File: config.mk
export PLATFORM = asap7
export DESIGN_NAME = mux12_4_4
export DESIGN_NICKNAME = d
export VERILOG_FILES = /design/src/rtl/mux12_4_4.sv
export SDC_FILE = /design/constraint.sdc
export NUM_CORES = 1
export LEC_CHECK = 0
export ABC_AREA = 1
export BUFFER_PORTS_ARGS = -buffer_cell BUFx2_ASAP7_75t_R
export CELL_PAD_IN_SITES_DETAIL_PLACEMENT = 1
export CELL_PAD_IN_SITES_GLOBAL_PLACEMENT = 1
export CORE_AREA = 1 1 7.5 7.7
export CORNER = BC
export DETAILED_ROUTE_END_ITERATION = 16
export DIE_AREA = 0 0 8.5 8.7
export GPL_TIMING_DRIVEN = 0
export PLACE_DENSITY_LB_ADDON = 0.1
export SYNTH_ARGS = -nofsm -noshare
export SYNTH_HDL_FRONTEND = slang
export SYNTH_SLANG_ARGS = --single-unit
File: constraint.sdc
# times in ps, capacitances in fF
create_clock -name clk -period 200 [get_ports clk]
set_input_delay 40 -clock clk [delete_from_list [all_inputs] [get_ports clk]]
set_output_delay 40 -clock clk [all_outputs]
set_load 10 [all_outputs]
File: src/rtl/mux12_4_4.sv
// Registered 12-to-1 selector for WIDTH-bit words; codes 12..15 load OOR_VALUE.
// Optional feature: define MUX12_4_4_SEL_ERR_EN to add the registered sel_err output.
module mux12_4_4 #(
    parameter int unsigned           WIDTH     = 4,
    parameter logic [WIDTH-1:0]      OOR_VALUE = '0
) (
    input  logic             clk,
    input  logic             rst_n,
    input  logic [WIDTH-1:0] D0,
    input  logic [WIDTH-1:0] D1,
    input  logic [WIDTH-1:0] D2,
    input  logic [WIDTH-1:0] D3,
    input  logic [WIDTH-1:0] D4,
    input  logic [WIDTH-1:0] D5,
    input  logic [WIDTH-1:0] D6,
    input  logic [WIDTH-1:0] D7,
    input  logic [WIDTH-1:0] D8,
    input  logic [WIDTH-1:0] D9,
    input  logic [WIDTH-1:0] D10,
    input  logic [WIDTH-1:0] D11,
    input  logic [3:0]       Sin,
`ifdef MUX12_4_4_SEL_ERR_EN
    output logic             sel_err,
`endif
    output logic [WIDTH-1:0] Dout
);

    localparam int unsigned NUM_SRC = 12;

    logic [WIDTH-1:0] mux_c;
    logic             oor_c;

    // Full decode of all 16 codes so undefined selects never produce X.
    always_comb begin
        mux_c = OOR_VALUE;
        oor_c = (Sin >= 4'(NUM_SRC));
        case (Sin)
            4'd0:    mux_c = D0;
            4'd1:    mux_c = D1;
            4'd2:    mux_c = D2;
            4'd3:    mux_c = D3;
            4'd4:    mux_c = D4;
            4'd5:    mux_c = D5;
            4'd6:    mux_c = D6;
            4'd7:    mux_c = D7;
            4'd8:    mux_c = D8;
            4'd9:    mux_c = D9;
            4'd10:   mux_c = D10;
            4'd11:   mux_c = D11;
            default: mux_c = OOR_VALUE;
        endcase
    end

    always_ff @(posedge clk) begin
        if (!rst_n) begin
            Dout <= '0;
        end else begin
            Dout <= mux_c;
        end
    end

`ifdef MUX12_4_4_SEL_ERR_EN
    always_ff @(posedge clk) begin
        if (!rst_n) begin
            sel_err <= 1'b0;
        end else begin
            sel_err <= oor_c;
        end
    end
`else
    logic unused_oor_c;
    assign unused_oor_c = oor_c;
`endif

endmodule

==> results of run 1 <==
[per-stage QoR]
step	cells	power [W]	instance area [um^2]	hold WS (ps)	worst slack [ps]
after CTS	238	0.000166	21.2	30.4	51.0
after global placement	235	0.000133	21.0	58.0	25.7
after floorplan	131	0.0000972	15.5	43.1	48.1
final	238	0.000165	21.2	30.8	51.4
after detailed placement	235	0.000134	21.0	58.0	23.1
after global routing	238	0.000171	21.2	31.8	47.7
[worst max path at each step]
stage / startpoint / end / slack [ps] / cells after the start
6_report: Sin[1] / Dout[1] / 51 / 8
5_1_grt: Sin[1] / Dout[3] / 48 / 8
4_1_cts: Sin[1] / Dout[1] / 51 / 8
3_5_place_dp: Sin[1] / Dout[1] / 23 / 8
3_3_place_gp: Sin[1] / Dout[2] / 26 / 8
2_1_floorplan: Sin[0] / Dout[2] / 48 / 8
[logic make-up (layout without fill, tap and decap cells)]
family,after synthesis,count (layout),share of synthesized area
flip-flops,4,4,0.0751
AND/OR/NAND/NOR,92,92,0.767
buffers and inverters,30,89,0.120
AO/OA/AOI/OAI,5,5,0.0376
[worst max-delay path, delay by kind of cell]
kind / cells / cell delay (ps)
simple gates: 5 / 71
buf+inv: 2 / 40
compound gates: 1 / 9
[layout by cell type, fill, tap and decap left out]
cell       n
INVx1     22
OAI21x1    1
NAND2x2    1
DFFHQNx1   4
AOI21x1    4
NAND2x1   17
BUFx6f     5
AND3x1     6
NOR3x1    17
INVx2      3
NOR2x2     4
NOR2x1    15
NAND3x1   32
BUFx2     59
[power by group through the flow]
| stage | Combinational (W) | Sequential, W | Clock [W] |
|---|---|---|---|
| 3_5_place_dp | 0.0000989 | 0.0000351 | 0 |
| 3_3_place_gp | 0.0000977 | 0.0000351 | 0 |
| 4_1_cts | 0.0000990 | 0.0000345 | 0.0000326 |
| 6_report | 0.0000982 | 0.0000345 | 0.0000323 |
| 5_1_grt | 0.000102 | 0.0000346 | 0.0000344 |
| 2_1_floorplan | 0.0000623 | 0.0000350 | 0 |
[area by class of cell]
type	instances	area, um^2
fillers	323	20.4
clock buffers	3	0.219
well taps	48	1.40
plain buffers	5	0.729
flip-flops and latches	4	1.17
inverters	25	1.14
multi-input cells	97	12.5
repair buffers	56	4.08
[per-layer routing]
layer,global-route usage,part of all wire,vias up
M5,0.0382,0.090,0
M2,0.141,0.38,651
M3,0.130,0.44,71
M4,0.0303,0.082,33
M6,0,0,0
M1,-,-,541
M7,0,0,-
==> impl_metrics.csv, run 1 <==
group,metric,value,unit
die,die_x,8.50,um
logic_synthesis,synthTopCellsByArea,"NAND3x1, NOR3x1, NAND2x1",
critical_path,cp-start-kind,"input pin",
cts,cts_tree,"built",
final_layout,largest_reg_flops,4,
run_status,status,"finished clean",
timing,period_share,0.743,
detailed_routing,wire_per_inst,1.63,um
detailed_routing,viasPerCell,5.45,
logic_synthesis,synth_top_area_share,0.331,
die,rows,24,
final_layout,drive_above_1_share,0.379,
power_and_ir_drop,power_leakage,11.8,nW
cts,hold_buffers,0,
detailed_routing,wl_m2,148,um
die,io_pins,58,
timing,slew_headroom,0.827,
logic_synthesis,avgSynthCellArea,0.119,um^2
logic_synthesis,synth_top_cells_by_count,"NAND3x1, INVx1, NAND2x1, NOR3x1, NOR2x1",
timing,rsz0062_at_grt,"no",
global_route,grt_pass1_vias,1454,
logic_synthesis,syn_area,15.5,um^2
cts,cts.sinks,4,
timing,report.final.hold_viol_count,0,
die,start_util,0.373,
worst_hold_path,hold_depth,3,
timing,tns,0,ps
power_and_ir_drop,p_seq_frac,0.209,
power_and_ir_drop,p_comb_frac,0.595,
detailed_routing,vias,1296,
final_layout,fin_util,0.510,
final_layout,area_delta_synth_final,36.7,%
detailed_routing,drc,0,
critical_path,worstPathMaxFanout,5,
final_layout,largestRegisters,"Dout (4)",
critical_path,cp.required,214,ps
timing,max_clock_freq,6730,MHz
detailed_routing,first_pass_iters,2,
cts,postCtsSetupBuffers,0,
cts,cts.clk_slew.worst_paths,7,ps
logic_synthesis,synth_cell_types,13,
final_layout,fin_nets,246,
final_layout,diodes,0,
logic_synthesis,synth_fp_nets,185,
detailed_routing,wl_m4,32,um
timing,worstMarginPinSlew,55.2,ps
critical_path,path_cells,"BUFx2 -> INVx1 -> NAND2x1 -> NOR3x1 -> NOR2x1 -> NAND2x1 -> NOR2x1 -> AOI21x1",
timing,finalSetupViolCount,0,
global_route,grt_usage,0.0692,
power_and_ir_drop,vdd_drop_max,1.49,mV
final_layout,regMostFlops,"Dout",
critical_path,critPathArrivalTime,163,ps
logic_synthesis,syn_inst,131,
logic_synthesis,yosysMostFrequentCell,"NAND3x1",
critical_path,cpMaxStageDelayCell,"NAND2x1",
detailed_routing,m3_length,172,um
job,cap_violations,0,
power_and_ir_drop,p_int,0.0000913,W
detailed_routing,drt_iter0_drc,12,
power_and_ir_drop,powerDensity,7770,mW/mm^2
worst_hold_path,min_path_type,"input pin to flop",
critical_path,end_kind,"flop",
timing,period_needed,149,ps
logic_synthesis,yosys.area.top_type,"NAND3x1",
logic_synthesis,yosysWarningCount,1,
cts,clockRootBuffer,"BUFx2",
die,dieArea,74.0,um^2
critical_path,cpPeakStageDelay,23,ps
cts,numCtsBuffers,3,
logic_synthesis,synth-async-reset-ratio,0,
logic_synthesis,synth_ff_type,"DFFHQNx1",
die,core-area,41.6,um^2
global_route,grt_remaining_overflow,0,
die,die_h,8.70,um
power_and_ir_drop,p_sw,0.0000737,W
cts,ctsLongestPathBuffers,2,
logic_synthesis,ys_ff_latch,4,
detailed_routing,ant_nets,0,
power_and_ir_drop,p_sw_frac,0.447,
place,hpwl,345,um
cts,cts_max_level,1,
detailed_routing,wl,388,um
critical_path,worstSetupPathType,"input pin to flop",
cts,cts_resized,0,
global_route,grt_pass1_wl,637,um
place,portBuffers,56,
power_and_ir_drop,pwr-share-clk,0.196,
worst_hold_path,hold_start,"rst_n",
global_route,grt_max_degree,11,
worst_hold_path,hold-path-endpoint,"Dout[1]",
logic_synthesis,ys_seq_area_frac,0.0751,
timing,maxSlewViolCount,0,
place,place.gp.congestion,0.485,
No activity file was read; power rests on OpenSTA's default activity.
==> run 2, diff against run 1 <==
- CORE_AREA: 1 1 7.5 7.7 -> 1 1 7.8 8
- DIE_AREA: 0 0 8.5 8.7 -> 0 0 8.8 9
- clock period: 200 -> 160 ps (I/O delays scaled with it)
==> run 2 against run 1 <==
  * Combinational power rose by 24%
  * Core utilization fell by 4.3 points
  * Hold slack got worse by 7.1 ps
  * Sequential cell count did not move
  * Sequential power rose by 25%
  * Final cell count rose by 0.84%
  * Via count fell by 2.0%
  * Sequential share of layout area barely moved
  * Cell area rose by 0.27%
  * Highest routed layer unchanged
==> impl_metrics.csv, run 2 (synthesized netlist as in run 1, its figures left out) <==
group,metric,value,unit
detailed_routing,ant_nets,0,
run_status,status,"finished clean",
timing,report.final.hold_viol_count,0,
final_layout,layout_commonest_cell,"BUFx2",
timing,maxSlewViolCount,0,
critical_path,cp-start-kind,"input pin",
timing,slew_headroom,0.837,
timing,max_clock_freq,7190,MHz
timing,period_share,0.870,
cts,cts_resized,0,
die,io_pins,58,
global_route,grt_usage,0.0614,
cts,postCtsSetupBuffers,0,
power_and_ir_drop,power_leakage,11.8,nW
final_layout,area_delta_synth_final,37.1,%
die,rows,25,
cts,ctsLongestPathBuffers,2,
final_layout,largest_reg_flops,4,
final_layout,layoutNonFillerInstCount,240,
global_route,grt_pass1_vias,1468,
timing,tns,0,ps
detailed_routing,drc,0,
place,dp_slack,-6.74,ps
job,cap_violations,0,
cts,cts.sinks,4,
place,place.gp.congestion,0.510,
timing,period_needed,139,ps
final_layout,regMostFlops,"Dout",
detailed_routing,wl_m2,129,um
final_layout,largestRegisters,"Dout (4)",
final_layout,drive_above_1_share,0.379,
global_route,grt_remaining_overflow,0,
global_route,grt_max_degree,11,
cts,hold_buffers,0,
final_layout,diodes,0,
detailed_routing,first_pass_iters,6,
timing,worstMarginPinSlew,52.3,ps
detailed_routing,drt_iter0_drc,15,
die,dieArea,79.2,um^2
detailed_routing,m3_length,172,um
timing,finalSetupViolCount,0,
final_layout,fin_area,21.3,um^2
place,place_inst,237,
critical_path,cp.required,173,ps
final_layout,layout_common_cells,"BUFx2, NAND3x1, INVx1",
detailed_routing,wl_m4,32,um
detailed_routing,viasPerCell,5.29,
power_and_ir_drop,powerDensity,9620,mW/mm^2
cts,numCtsBuffers,3,
die,die_x,8.80,um
place,placed_area,21.1,um^2
timing,rsz0062_at_grt,"no",
detailed_routing,routed.top_layer,"M5",
cts,cts.clk_slew.worst_paths,7,ps
cts,clockRootBuffer,"BUFx2",
die,die_h,9,um
timing,setup_ws,20.8,ps
place,hpwl,336,um
detailed_routing,wl,371,um
cts,cts_tree,"built",
die,core-area,45.6,um^2
critical_path,end_kind,"flop",
place,portBuffers,56,
critical_path,worstPathMaxFanout,5,
die,start_util,0.341,
power_and_ir_drop,vdd_drop_max,2.16,mV
critical_path,worstSetupPathType,"input pin to flop",
detailed_routing,vias,1270,
detailed_routing,wire_per_inst,1.55,um
worst_hold_path,min_path_type,"input pin to flop",
cts,cts_max_level,1,
global_route,grt_pass1_wl,604,um
final_layout,fin_nets,246,
critical_path,critPathArrivalTime,152,ps
## run 2: cell counts in the layout (fill, tap and decap cells not counted)
Identical to the previous run, type by type.
## run 2: stage by stage
stage / hold slack (ps) / util / total power [W]
6_report: 23.6 / 0.467 / 0.000205
3_5_place_dp: 50.7 / 0.462 / 0.000167
5_1_grt: 24.0 / 0.467 / 0.000213
4_1_cts: 24.0 / 0.467 / 0.000206
3_3_place_gp: 51.1 / 0.462 / 0.000166
2_1_floorplan: 35.1 / - / 0.000122
## run 2: final cells by class
| cell class | instances | area [um^2] |
|---|---|---|
| clock buffers | 3 | 0.219 |
| plain buffers | 5 | 0.729 |
| repair buffers | 56 | 4.08 |
| multi-input cells | 97 | 12.5 |
| well taps | 50 | 1.46 |
| flip-flops and latches | 4 | 1.17 |
| inverters | 25 | 1.14 |
| fillers | 342 | 24.3 |
## run 2: final timing paths
| path | slack (ps) | start | cells after the start | to |
|---|---|---|---|---|
| max | 21 | Sin[1] | 8 | Dout[1] |
| min | 24 | rst_n | 3 | Dout[2] |
## run 2: critical path: stages
cell     delay [ps]
BUFx2            21
INVx1            19
NAND2x1          23
NOR3x1           15
NOR2x1           10
NAND2x1          12
NOR2x1            9
AOI21x1           9
## run 2: layer usage
layer	vias up	global-route usage
M7	-	0
M1	541	-
M2	628	0.111
M4	35	0.0271
M3	66	0.127
M5	0	0.0349
M6	0	0
## run 2: power breakdown
group / switching (W) / internal (W)
sequential: 0.000000778 / 0.0000423
clock: 0.0000147 / 0.0000247
combinational: 0.0000751 / 0.0000472
